**config.mk**
```make
export PLATFORM = asap7
export DESIGN_NAME = bcd_multi_counter
export DESIGN_NICKNAME = d
export VERILOG_FILES = /design/src/rtl/bcd_multi_counter.sv
export SDC_FILE = /design/constraint.sdc
export NUM_CORES = 1
export LEC_CHECK = 0
export ABC_CLOCK_PERIOD_IN_PS = 848
export BUFFER_PORTS_ARGS = -buffer_cell BUFx2_ASAP7_75t_R
export CAP_MARGIN = 5
export CORE_MARGIN = 1
export CORE_UTILIZATION = 35
export CORNER = TC
export CTS_CLUSTER_DIAMETER = 25
export CTS_CLUSTER_SIZE = 40
export DETAILED_ROUTE_END_ITERATION = 7
export GPL_TIMING_DRIVEN = 0
export PLACE_DENSITY = 0.62
export SYNTH_ARGS = -nofsm -noshare
export SYNTH_HDL_FRONTEND = slang
export SYNTH_SLANG_ARGS = --single-unit
```
**constraint.sdc**
```tcl
# times in ps, capacitances in fF
create_clock -name clk -period 848 [get_ports clk]
set_input_delay 42.4 -clock clk [delete_from_list [all_inputs] [get_ports clk]]
set_output_delay 42.4 -clock clk [all_outputs]
set_load 2 [all_outputs]
```
**src/rtl/bcd_multi_counter.sv**
```systemverilog
// bcd_multi_counter: multi-digit up/down counter with a per-digit radix of
// DIGIT_MAX+1. Digits are packed 4 bits each, digit 0 least significant.
// A programmable step is applied at digit 0 and carries/borrows ripple
// through the higher digits within one cycle. When the top digit carries or
// borrows out, the counter either wraps or clamps (SATURATE), and a
// registered one-cycle overflow/underflow pulse is raised.
module bcd_multi_counter #(
  parameter int NUM_DIGITS = 3,
  parameter int DIGIT_MAX  = 9,
  parameter int SATURATE   = 0
) (
  input  logic                    clk,
  input  logic                    reset,
  input  logic                    load,
  input  logic [4*NUM_DIGITS-1:0] datain,
  input  logic                    enable1,
  input  logic                    enable2,
  input  logic                    enable3,
  input  logic                    up_down,
  input  logic [3:0]              step,
  output logic [4*NUM_DIGITS-1:0] count,
  output logic                    tc_max,
  output logic                    tc_min,
  output logic                    overflow,
  output logic                    underflow
);

  localparam int          W     = 4 * NUM_DIGITS;
  localparam logic [3:0]  DMAX4 = 4'(DIGIT_MAX);
  localparam logic [4:0]  DMAX5 = 5'(DIGIT_MAX);
  localparam logic [4:0]  RADIX = 5'(DIGIT_MAX + 1);

  logic [W-1:0] r_count;
  logic         r_overflow;
  logic         r_underflow;

  logic [3:0]   w_step;
  logic         w_count_en;
  logic [W-1:0] w_load_val;
  logic [W-1:0] w_all_max;
  logic [W-1:0] w_inc;
  logic [W-1:0] w_dec;
  logic         w_carry_out;
  logic         w_borrow_out;

  // A step larger than one digit can hold is treated as DIGIT_MAX.
  assign w_step     = (step > DMAX4) ? DMAX4 : step;
  assign w_count_en = enable1 & enable2 & enable3 & (w_step != 4'd0);

  // Load value with out-of-range digits clamped, plus the all-max constant.
  always_comb begin
    w_load_val = '0;
    w_all_max  = '0;
    for (int i = 0; i < NUM_DIGITS; i++) begin
      w_load_val[4*i +: 4] = (datain[4*i +: 4] > DMAX4) ? DMAX4 : datain[4*i +: 4];
      w_all_max[4*i +: 4]  = DMAX4;
    end
  end

  // Up path: add the step at digit 0 and ripple a single-bit carry upward.
  // Both operands are <= DIGIT_MAX, so one subtraction of the radix suffices.
  always_comb begin
    logic [4:0] v_add;
    logic [4:0] v_sum;
    logic [4:0] v_res;
    logic       v_c;
    w_inc = '0;
    v_c   = 1'b0;
    v_add = '0;
    v_sum = '0;
    v_res = '0;
    for (int i = 0; i < NUM_DIGITS; i++) begin
      v_add = (i == 0) ? {1'b0, w_step} : {4'd0, v_c};
      v_sum = {1'b0, r_count[4*i +: 4]} + v_add;
      if (v_sum > DMAX5) begin
        v_res = v_sum - RADIX;
        v_c   = 1'b1;
      end else begin
        v_res = v_sum;
        v_c   = 1'b0;
      end
      w_inc[4*i +: 4] = v_res[3:0];
    end
    w_carry_out = v_c;
  end

  // Down path: subtract the step at digit 0 and ripple a borrow upward.
  always_comb begin
    logic [4:0] v_sub;
    logic [4:0] v_dig;
    logic [4:0] v_res;
    logic       v_b;
    w_dec = '0;
    v_b   = 1'b0;
    v_sub = '0;
    v_dig = '0;
    v_res = '0;
    for (int i = 0; i < NUM_DIGITS; i++) begin
      v_sub = (i == 0) ? {1'b0, w_step} : {4'd0, v_b};
      v_dig = {1'b0, r_count[4*i +: 4]};
      if (v_dig < v_sub) begin
        v_res = v_dig + RADIX - v_sub;
        v_b   = 1'b1;
      end else begin
        v_res = v_dig - v_sub;
        v_b   = 1'b0;
      end
      w_dec[4*i +: 4] = v_res[3:0];
    end
    w_borrow_out = v_b;
  end

  // Count register and flag pulses: reset > load > count > hold.
  always_ff @(posedge clk or posedge reset) begin
    if (reset) begin
      r_count     <= '0;
      r_overflow  <= 1'b0;
      r_underflow <= 1'b0;
    end else if (load) begin
      r_count     <= w_load_val;
      r_overflow  <= 1'b0;
      r_underflow <= 1'b0;
    end else if (w_count_en && up_down) begin
      r_underflow <= 1'b0;
      r_overflow  <= w_carry_out;
      if (w_carry_out && (SATURATE != 0)) begin
        r_count <= w_all_max;
      end else begin
        r_count <= w_inc;
      end
    end else if (w_count_en) begin
      r_overflow  <= 1'b0;
      r_underflow <= w_borrow_out;
      if (w_borrow_out && (SATURATE != 0)) begin
        r_count <= '0;
      end else begin
        r_count <= w_dec;
      end
    end else begin
      r_overflow  <= 1'b0;
      r_underflow <= 1'b0;
    end
  end

  assign count     = r_count;
  assign overflow  = r_overflow;
  assign underflow = r_underflow;
  assign tc_max    = (r_count == w_all_max);
  assign tc_min    = (r_count == '0);

endmodule

```
==> results list, run 1 <==
* Clock sink count: 14
- Of the total power, the share spent switching nets is 0.4315.
* Routed wire length: 593 um
- The commonest cells after synthesis are INVx1_ASAP7_75t_R (24), AO21x1_ASAP7_75t_R (21), OA21x2_ASAP7_75t_R (16), AND2x2_ASAP7_75t_R (14), DFFASRHQNx1_ASAP7_75t_R (14).
- Capturing element type of the critical path: register
- Most numerous cell in the Yosys netlist: INVx1_ASAP7_75t_R
* Number of H-tree levels: 1
- The count of final max-slew check failures was 0.
- Of the available clock period, the critical path in the final layout requires 0.6171.
- Cell types with the largest area share after synthesis: DFFASRHQNx1_ASAP7_75t_R (20%), AO21x1_ASAP7_75t_R (7.0%), OA21x2_ASAP7_75t_R (6.3%), XNOR2x2_ASAP7_75t_R (6.1%), AOI21x1_ASAP7_75t_R (5.4%)
- Routability-driven placement finished with a final weighted congestion of 0.5670.
- Max-cap violations in this run came to 0.
- Overall power consumption after layout is estimated at approximately 110 uW.
* Remaining routing DRC violations: 0
* Primary FF master, synth: DFFASRHQNx1_ASAP7_75t_R
* Pwr dens: 3482 mW/mm^2
* Critical path buffer and inverter count: 3
- TritonCTS built the clock tree.
* Cells along the critical path: INVx2 > FAx1 > FAx1 > INVx1 > FAx1 > INVx1 > AND2x2 > AND3x1 > AND3x1 > AND3x1 > XNOR2x2 > AO221x1 > OA22x2
- HPWL after DPL: roughly 490 um
* Final antenna diode count: 0
* Syn Inst Count: 220
- Number of nets in the layout: 303
* Share of flip-flops with an asynchronous set or reset: 1.000
- Maximum ir drop on the vdd rail: 773.8 uV
- Number of fill cells in the layout: between 400 and 500
- Hold crit path type: in2async
- The floorplan has 31 rows.
- Combined global-route utilization of all metal layers: 0.06725
- Worst clock skew on the final layout: 3.820 ps
* Die X: 10.64 um
- In this run, distinct cell masters in the synthesized netlist total 35.
* Number of vias in the routed layout: between 2,000 and 2,500
* Starting density of the core: 0.3636
* Clock latency at the later pin of the worst-skew pair: about 44 ps
- Final critical delay including setup and external delays: 523.3 ps
- Core Footprint: around 72 sq um
* Warnings, synthesis: 1
* Detailed router's first-iteration violation count: 73
- The clock passes through at most 2 buffers.
- CTS buffer count: 3
- In this run the static leakage power is around 22 nW.
- Worst Setup Start Kind: register
- The first global-routing pass estimated around 980 um of wire.
* Final sum of negative setup slack: 0 ps
* Slowest-stage cell, CP: DFFASRHQNx1_ASAP7_75t_R
* Maximum cell stage delay along the critical path: between 80 and 90 ps
* Status: finished, final reports clean
- The share of total power dissipated in sequential elements is 0.201.
- The worst pin sits at a relative slew slack of 0.6129.
- Flop and latch count out of synthesis: 14
* Share of final-layout standard cells stronger than drive strength 1: 0.3942
* Cell area after synthesis: approximately 26 sq um
- Switching component of the power: roughly 47 uW
- The first TritonRoute pass finished after 2 iterations.
- Hold repair after CTS inserted 0 buffers.
- Proportion of synthesized chip area in sequential cells: 0.2031
* Clk slew on worst S/H paths: between 20 and 30 ps
- In this run the mean area of a mapped cell was between 0.1 and 0.15 sq um.
- ANT nets after route: 0
- Once the clock tree was built, the resizer swapped 0 gates to a different size.
- The number of global-route vias before repair came to ~2,000.
* Hold violation total from the final report: 0
- The share of synthesized area in the top cell type comes to 0.2031.
- Unrepaired setup endpoints after global routing: false
- Count of final setup violators: 0
* Root buf cell: BUFx2_ASAP7_75t_R
- The share of total power dissipated in the clock network is 0.134.
- Cell family with the largest share of critical-path delay: simple AND/OR/NAND/NOR gates
- Of the total power, combinational logic draws 0.665.
- Number of vias per cell: 6.515
- Achievable Freq: between 1.5 and 2 GHz
- Post-CTS timing repair inserted 0 buffers for setup.
- Maximum number of pins on one net before global-route repair: 15
- Average wire length per cell after detail routing: around 1.8 um
* Library cell with the largest summed area after synthesis: DFFASRHQNx1_ASAP7_75t_R
* Floorplan die height: approximately 11 um
- Growth of design area from synthesis to finish: 20.93%
* Number of primary I/O pins: 39
- Worst Max-Slew Pin Slew: 123.9 ps
- Data on the critical path is required at its endpoint by just under 900 ps.
- Total Die Area: about 110 sq um
- Of all nets on the critical path, the largest fanout is 6.
- Input/output buffers: 37
- Across all hold checks on the routed design, the worst slack comes to 21.49 ps.
- The total overflow left after global routing is 0.
- Critical Setup Path Class: reg2reg
- Data arrives at the worst endpoint at 564 ps.
- Total internal power: roughly 63 uW
[cell families after synthesis]
family / Yosys count / synth area share
other cells: 1 / 0.001674
simple gates: 69 / 0.2377
xor+xnor: 13 / 0.08092
flops: 14 / 0.2031
compound gates: 78 / 0.3438
fa+ha+maj: 6 / 0.04408
buf+inv: 39 / 0.08873
[worst reg2reg max path, stage by stage, from the launching register on]
cell,delay (ps)
DFFASRHQNx1_ASAP7_75t_R,87
INVx2_ASAP7_75t_R,33
FAx1_ASAP7_75t_R,36
FAx1_ASAP7_75t_R,26
INVx1_ASAP7_75t_R,19
FAx1_ASAP7_75t_R,36
INVx1_ASAP7_75t_R,35
AND2x2_ASAP7_75t_R,33
AND3x1_ASAP7_75t_R,41
AND3x1_ASAP7_75t_R,42
AND3x1_ASAP7_75t_R,38
XNOR2x2_ASAP7_75t_R,38
AO221x1_ASAP7_75t_R,29
OA22x2_ASAP7_75t_R,27
[worst paths after layout]
path	from	end	slack, ps	cells after the start
min	reset	count[6]$_DFFE_PP0P_	21	2
max in group asynchronous	reset	count[0]$_DFFE_PP0P_	800	2
max reg2reg	count[1]$_DFFE_PP0P_	count[11]$_DFFE_PP0P_	325	13
min reg2reg	count[10]$_DFFE_PP0P_	count[10]$_DFFE_PP0P_	79	2
max	count[1]$_DFFE_PP0P_	count[11]$_DFFE_PP0P_	325	13
min in group clk	datain[7]	count[7]$_DFFE_PP0P_	33	4
[cell usage in the layout, fill, tap and decap left out, drive strengths merged, types with 11 or more instances in the layout]
| master | instances |
|---|---|
| AND2 | 14 |
| AND3 | 12 |
| INV | 27 |
| NOR2 | 11 |
| TIEHI | 14 |
| OA21 | 16 |
| DFFASRHQN | 14 |
| XNOR2 | 11 |
| AOI21 | 12 |
| BUF | 53 |
| AO21 | 21 |
[flip-flops by register name, summed over array words and instances (netlist names)]
register	count
count	12
overflow	1
underflow	1
[power by group through the flow]
stage               sequential (mW)  clock [mW]  combinational [mW]
detailed placement           0.0227           0              0.0733
global placement             0.0227           0              0.0728
floorplan                    0.0221           0              0.0629
finish                       0.0221      0.0147              0.0731
global route                 0.0224      0.0153              0.0769
CTS                          0.0222      0.0146              0.0734
[per-stage QoR]
| stage | utilization | area (sq um) | instances | worst slack, ps |
|---|---|---|---|---|
| 3_3_place_gp | 0.4342 | 31.20 | 332 | 288.9 |
| 4_1_cts | 0.4396 | 31.59 | 336 | 325.4 |
| 5_1_grt | 0.4396 | 31.59 | 336 | 303.6 |
| 6_report | 0.4396 | 31.59 | 336 | 324.7 |
| 3_5_place_dp | 0.4342 | 31.20 | 332 | 286.7 |
| 2_1_floorplan | - | 26.70 | 233 | 346.6 |
[final cells by class]
| cell class | count | area [sq um] | share of cell area |
|---|---|---|---|
| buffer | 12 | 1.094 | 0.03461 |
| clock buffer | 4 | 0.3937 | 0.01246 |
| inverter | 27 | 1.225 | 0.03876 |
| multi-input combinational | 166 | 18.46 | 0.5842 |
| sequential | 14 | 5.307 | 0.1680 |
| tap | 62 | 1.808 | 0.05722 |
| tie | 14 | 0.6124 | 0.01938 |
| timing repair buffer | 37 | 2.697 | 0.08537 |
[routing by layer]
layer  up-vias  routed length (um)  share of wire  global-route usage
M7           -                   0              0                   0
M6           0                   0              0                   0
M5           0                  25          0.042             0.02288
M4          26                  57          0.096             0.02056
M3         121                 284           0.48              0.1322
M2        1187                 225           0.38              0.1514
M1         855                   -              -                   -
No activity file was read; power rests on OpenSTA's default activity.
==> inputs of run 2 (changes only) <==
Settings changed: ABC_CLOCK_PERIOD_IN_PS 848 to 490.
Clock period 848 ps to 490 ps, I/O delays scaled along.
==> results list, run 2 (synthesized netlist as in run 1, its figures left out) <==
- Hold crit path type: in2async
* CTS tree: built
- Root buf cell: BUFx2_ASAP7_75t_R
- Count of final setup violators: 0
- Die X: roughly 11 um
- Broken down by cell family, the worst path's largest delay share belongs to simple AND/OR/NAND/NOR gates.
- Max_cap viols: 0
- M3 WL: between 200 and 300 um
- Hold violation total from the final report: 0
- For this design the ratio of total power to cell area is about 6000 mW/mm^2.
- Floorplan die height: about 11 um
* Remaining max-slew budget at the tightest pin: 0.6122
* Capturing element type of the critical path: register
- Dividing the detail-routed wire length by the instance count gives between 1.5 and 2 um.
* Unrepaired setup endpoints after global routing: false
- In the finished design, the share of the clock period the worst path needs comes to 0.9629.
- Among all stages on the critical path, the largest delay is contributed by DFFASRHQNx1_ASAP7_75t_R.
- The routed design could run at a clock period as short as roughly 470 ps.
* Layout Utilization: 0.4459
- Routed length on M2: between 200 and 250 um
- Number of buffers inserted for hold repair after clock tree synthesis: 0
- Highest-count cells in the layout ignoring fill and taps: BUFx2_ASAP7_75t_R (49), INVx1_ASAP7_75t_R (24), AO21x1_ASAP7_75t_R (21), OA21x2_ASAP7_75t_R (16)
- In this run the tool buffered the top-level ports with 37 buffer cells.
* Placed Area: 31.20 sq um
- Number of vias per cell: between 6 and 7
- For this run, the detailed router's first-pass iteration total came to 4.
- Critical Setup Path Class: reg2reg
* Switching component of the power: between 80 and 90 uW
* Setup slack of the most critical reg-to-reg path: 18 ps
* Combined global-route utilization of all metal layers: 0.06852
- Max FO, Critical Path: 6
- The HPWL after detailed placement is between 400 and 500 um.
- Most common cell after layout, fill and taps aside: BUFx2_ASAP7_75t_R
- Starting density of the core: 0.3636
- Share of final-layout standard cells stronger than drive strength 1: 0.4086
- The count of final max-slew check failures came to 0.
* Core Footprint: 71.86 sq um
- Cells along the critical path: INVx2 > FAx1 > FAx1 > INVx1 > FAx1 > INVx1 > AND2x2 > AND3x2 > AND3x1 > AND3x1 > XNOR2x2 > AO221x1 > OA22x2
* Number of nets in the layout: a little over 300
* Power Total: 194.1 uW
* CP required: between 500 and 600 ps
- The first global-routing pass estimated 990 um of wire.
- Worst Setup Start Kind: register
- Number of primary I/O pins: 39
* Max reg flops: 12
- Across all setup checks in the final design, the least slack found is 18.17 ps.
- The worst-case IR drop observed on VDD is 1366 uV.
- For this design, the sink count on the clock tree is 14.
* Pre-CTS setup slack: -53.39 ps
- Grt total ovfl: 0
* Clock latency at the later pin of the worst-skew pair: between 40 and 50 ps
- The routed layout has approximately 2,200 vias.
- Worst clock skew on the final layout: between 3 and 4 ps
- ANT nets after route: 0
- Routed wire length on M4: between 60 and 70 um
- Remaining routing DRC violations: 0
- CP arrival: ~510 ps
* Detailed router's first-iteration violation count: a little under 70
- Of the total power, combinational logic draws 0.677.
- Wires add up to 602 um.
* CTS buffer count: 3
* Maximum cell stage delay along the critical path: 72 ps
- Final antenna diode count: 0
- Summing all non-filler instances in the final layout gives an area of 32.05 sq um.
- The run finished with clean final reports.
* Achievable Freq: ~2.1 GHz
* Cell occurring most often along the worst timing path: FAx1_ASAP7_75t_R
- Total internal power: between 100 and 150 uW
* Proportion of power drawn by flip-flops and latches: 0.194
* Total Die Area: between 100 and 150 sq um
- In this run the number of H-tree levels came out at 1.
- Growth of design area from synthesis to finish: 22.66%
- Critical path buffer and inverter count: 3
- Clock-pin slew was measured on the worst setup and hold paths at slightly below 30 ps.
- The initialized floorplan defines 31 standard-cell rows.
- Maximum number of pins on one net before global-route repair: 15
- The analysis attributes to cell leakage a power of around 22 nW.
- Sw Ratio: 0.4269
- Number of buffers on the longest clock path: 2
* Vias in the first global route: 2,066
* Power share of the clock group: 0.129
- Routability Congestion: 0.5670
* Worst hold slack: between 4 and 5 ps
- Worst Max-Slew Pin Slew: between 100 and 150 ps
run 2: cell count changes in the layout (fill, tap and decap cells not counted), sizes merged:
cell	previous run	this run
BUF	53	58
run 2: repair_timing:
| action | CTS | global route |
|---|---|---|
| setup buffers | 3 | 2 |
| resized for setup | 0 | 1 |
| endpoints found under the setup margin | 3 | 2 |
| pin swaps | 0 | 1 |
run 2: power groups by stage:
| stage | registers [mW] | clock network, mW | logic (mW) |
|---|---|---|---|
| after global placement | 0.0392 | 0 | 0.126 |
| after floorplan | 0.0382 | 0 | 0.109 |
| after CTS | 0.0376 | 0.0253 | 0.130 |
| final | 0.0376 | 0.0251 | 0.131 |
| after detailed placement | 0.0393 | 0 | 0.127 |
| after global routing | 0.0379 | 0.0265 | 0.138 |
run 2: path summary, 6_finish.rpt:
check                                       from                     to  cells after the start
setup / recovery            count[1]$_DFFE_PP0P_  count[11]$_DFFE_PP0P_                     13
hold / removal                             reset   count[7]$_DFFE_PP0P_                      2
setup reg to reg            count[1]$_DFFE_PP0P_  count[11]$_DFFE_PP0P_                     13
hold reg to reg            count[10]$_DFFE_PP0P_  count[10]$_DFFE_PP0P_                      2
max in group asynchronous                  reset   count[8]$_DFFE_PP0P_                      2
min in group clk                       datain[7]   count[7]$_DFFE_PP0P_                      4
run 2: layer usage:
metal / GRT usage / share of wire
M4: 0.02272 / 0.10
M7: 0 / 0
M6: 0 / 0
M3: 0.1339 / 0.48
M5: 0.02288 / 0.038
M2: 0.1540 / 0.38
run 2: layout make-up:
class | instances | area [sq um]
tap | 62 | 1.808
fill | 421 | 39.82
buffer | 12 | 1.094
inverter | 27 | 1.225
clock buffer | 4 | 0.3937
timing repair buffer | 42 | 3.135
tie | 14 | 0.6124
multi-input combinational | 166 | 18.47
sequential | 14 | 5.307
run 2: stage by stage:
| stage | setup TNS, ps | std cells |
|---|---|---|
| floorplan | 0 | 233 |
| global placement | -128.3 | 332 |
| finish | 0 | 341 |
| global route | 0 | 341 |
| detailed placement | -137.4 | 332 |
| CTS | 0 | 339 |
run 2: worst register-to-register path: stages (launching register included):
cell and delay [ps]:
DFFASRHQNx1_ASAP7_75t_R 72, INVx2_ASAP7_75t_R 26, FAx1_ASAP7_75t_R 34, FAx1_ASAP7_75t_R 26
INVx1_ASAP7_75t_R 20, FAx1_ASAP7_75t_R 27, INVx1_ASAP7_75t_R 24, AND2x2_ASAP7_75t_R 30
AND3x2_ASAP7_75t_R 39, AND3x1_ASAP7_75t_R 40, AND3x1_ASAP7_75t_R 37, XNOR2x2_ASAP7_75t_R 38
AO221x1_ASAP7_75t_R 29, OA22x2_ASAP7_75t_R 27
==> inputs of run 3 (changes only) <==
==> constraint.sdc (replaced) <==
# times in ps, capacitances in fF
create_clock -name clk -period 490 [get_ports clk]
set_input_delay 49 -clock clk [delete_from_list [all_inputs] [get_ports clk]]
set_output_delay 49 -clock clk [all_outputs]
set_load 2 [all_outputs]
==> results list, run 3 (synthesized netlist as in run 1, its figures left out) <==
- Status: finished, final reports clean
* Cell Rows: 31
- In this run the worst path has a maximum fanout of 10.
* Average wire length per cell after detail routing: roughly 1.8 um
- The worst setup path is captured at a register.
- TritonCTS created 3 clock buffers.
- Number of primary I/O pins: 39
- The tree is rooted in a BUFx2_ASAP7_75t_R.
- Slowest-stage cell, CP: AND3x4_ASAP7_75t_R
- Worst Max-Slew Pin Slew: 124.2 ps
- Growth of design area from synthesis to finish: 23.27%
* Cell family with the largest share of critical-path delay: simple AND/OR/NAND/NOR gates
* Clock sink count: 14
- The worst hold path belongs to the class in2async.
- Setup repair after global routing left no endpoint under its margin.
- The worst pin sits at a relative slew slack of 0.6118.
- Detailed router's first-iteration violation count: 48
- CTS tree: built
- The number of hold violations in the final report came to 0.
- Reg-to-reg endpoint: count[11]$_DFFE_PP0P_
* Cells along the critical path: BUFx2 > BUFx6f > OA21x2 > OR2x2 > NAND2x2 > FAx1 > FAx1 > INVx1 > FAx1 > INVx1 > AND2x2 > AND3x4 > AND3x4 > AND3x4 > XNOR2x2 > AO221x1 > OA22x2
- The count of nets left with antenna violations once routing finished came out at 0.
* Number of H-tree levels: 1
- Setup slack of the most critical reg-to-reg path: around 32 ps
* CP required: around 500 ps
- Final critical delay including setup and external delays: ~480 ps
- Max_cap viols: 0
* Fin crit share: 0.9734
- Routability Congestion: around 0.54
- Input and output buffers added on the ports amount to 37.
- Core Footprint: between 70 and 80 sq um
- Vias in the first global route: between 2,000 and 2,500
- After clock tree synthesis, the clock-pin slew on the worst setup and hold paths is around 25 ps.
- The routed layout has 2,199 vias.
* Share of final-layout standard cells stronger than drive strength 1: 0.4130
* Maximum ir drop on the vdd rail: between 1000 and 1500 uV
- The first detailed-routing pass took 3 iterations.
* Remaining routing DRC violations: 0
- Starting density of the core: 0.3636
- STA classifies the critical path startpoint as an input port.
- Maximum number of pins on one net before global-route repair: 15
- Counting the fill cells in the layout gives around 420.
* Number of buffers inserted for hold repair after clock tree synthesis: 0
- M3 WL: 311 um
- Leaving out fill and tap cells, the most frequent cell in the layout is BUFx2_ASAP7_75t_R.
- Number of nets in the layout: between 300 and 400
- HPWL after DPL: around 500 um
- Total Die Area: 113.2 sq um
- Floorplan die height: around 11 um
* Achievable Freq: approximately 2.1 GHz
- Once layout is complete, the cells apart from fillers number 338.
- Uppermost metal layer occupied by signal nets: M5
- In the final routing, the length of wire on M2 measures 229 um.
- Grt total ovfl: 0
* Number of buffers on the longest clock path: 2
- Setup violations remaining at the end of the flow were counted as 0.
* Worst clock skew on the final layout: ~2.9 ps
- First-pass GRT wire length: a little under 1 mm
- In this run the power density over the cells is between 5000 and 6000 mW/mm^2.
* DP Cell Count: 332
* Worst hold slack: 31.80 ps
* Depth of the most critical reg-to-reg path: 13
* Start of the worst register-to-register path: count[1]$_DFFE_PP0P_
* Routed wire length: roughly 600 um
* Die X: about 11 um
- The later pin in the worst-skew pair is clocked with a latency of about 42 ps.
* Final Max Tran Viols: 0
- Routed wire length on M4: 46 um
- Max reg flops: 12
- Leak: between 20 and 25 nW
* CP arrival: between 500 and 600 ps
- Across every metal layer, demand over resource in global routing totals 0.06840.
* Highest-count cells in the layout ignoring fill and taps: BUFx2_ASAP7_75t_R (49), INVx1_ASAP7_75t_R (24), AO21x1_ASAP7_75t_R (21), OA21x2_ASAP7_75t_R (16)
* Number of vias per cell: ~6.5
* Final antenna diode count: 0
- The worst setup path is of the in2reg kind.
- Measured on the finished design, the core utilization comes to 0.4482.
- Together, buffers and inverters on the worst path number 4.
* Maximum cell stage delay along the critical path: ~33 ps
==> run 3: power by group <==
group          switching (mW)  total, mW  internal (mW)
combinational          0.0662      0.131         0.0649
clock                  0.0108     0.0171        0.00637
sequential            0.00531     0.0378         0.0325
==> run 3: worst max path at each step <==
stage                 start                     to  slack, ps  cells past startpoint
floorplan           step[2]  count[11]$_DFFE_PP0P_         -8                     16
global placement    step[3]  count[11]$_DFFE_PP0P_        -58                     17
detailed placement  step[3]  count[11]$_DFFE_PP0P_        -59                     17
CTS                 step[3]  count[11]$_DFFE_PP0P_         15                     17
global route        step[3]  count[11]$_DFFE_PP0P_        0.6                     17
finish              step[3]  count[11]$_DFFE_PP0P_         13                     17
==> run 3: metrics by stage <==
step,TNS [ps],power (mW),setup slack [ps],instance area (sq um)
5_1_grt,0,0.1941,0.5718,32.21
4_1_cts,0,0.1867,14.62,32.21
6_report,0,0.1861,13.02,32.21
3_3_place_gp,-171.5,0.1670,-57.87,31.73
2_1_floorplan,-13.27,0.1486,-8.471,27.22
3_5_place_dp,-176.9,0.1679,-58.57,31.73
==> run 3: per-layer routing <==
layer	vias up	global-route usage
M3	89	0.1444
M6	0	0
M2	1229	0.1505
M5	0	0.01425
M4	22	0.02056
M7	-	0
M1	859	-
==> run 3: timing repair <==
item | CTS | global route
gates resized for setup | 0 | 0
setup buffers | 3 | 0
endpoints found under the hold margin | 0 | 0
setup endpoints to repair | 2 | 0
==> run 3: layout make-up <==
type	instances	area [sq um]	share of cell area
Timing Repair Buffer	40	2.960	0.09190
Tie cell	14	0.6124	0.01901
Clock buffer	3	0.2187	0.006790
Sequential cell	14	5.307	0.1648
Buffer	12	1.210	0.03757
Tap cell	62	1.808	0.05613
Multi-Input combinational cell	166	18.87	0.5858
Inverter	27	1.225	0.03803
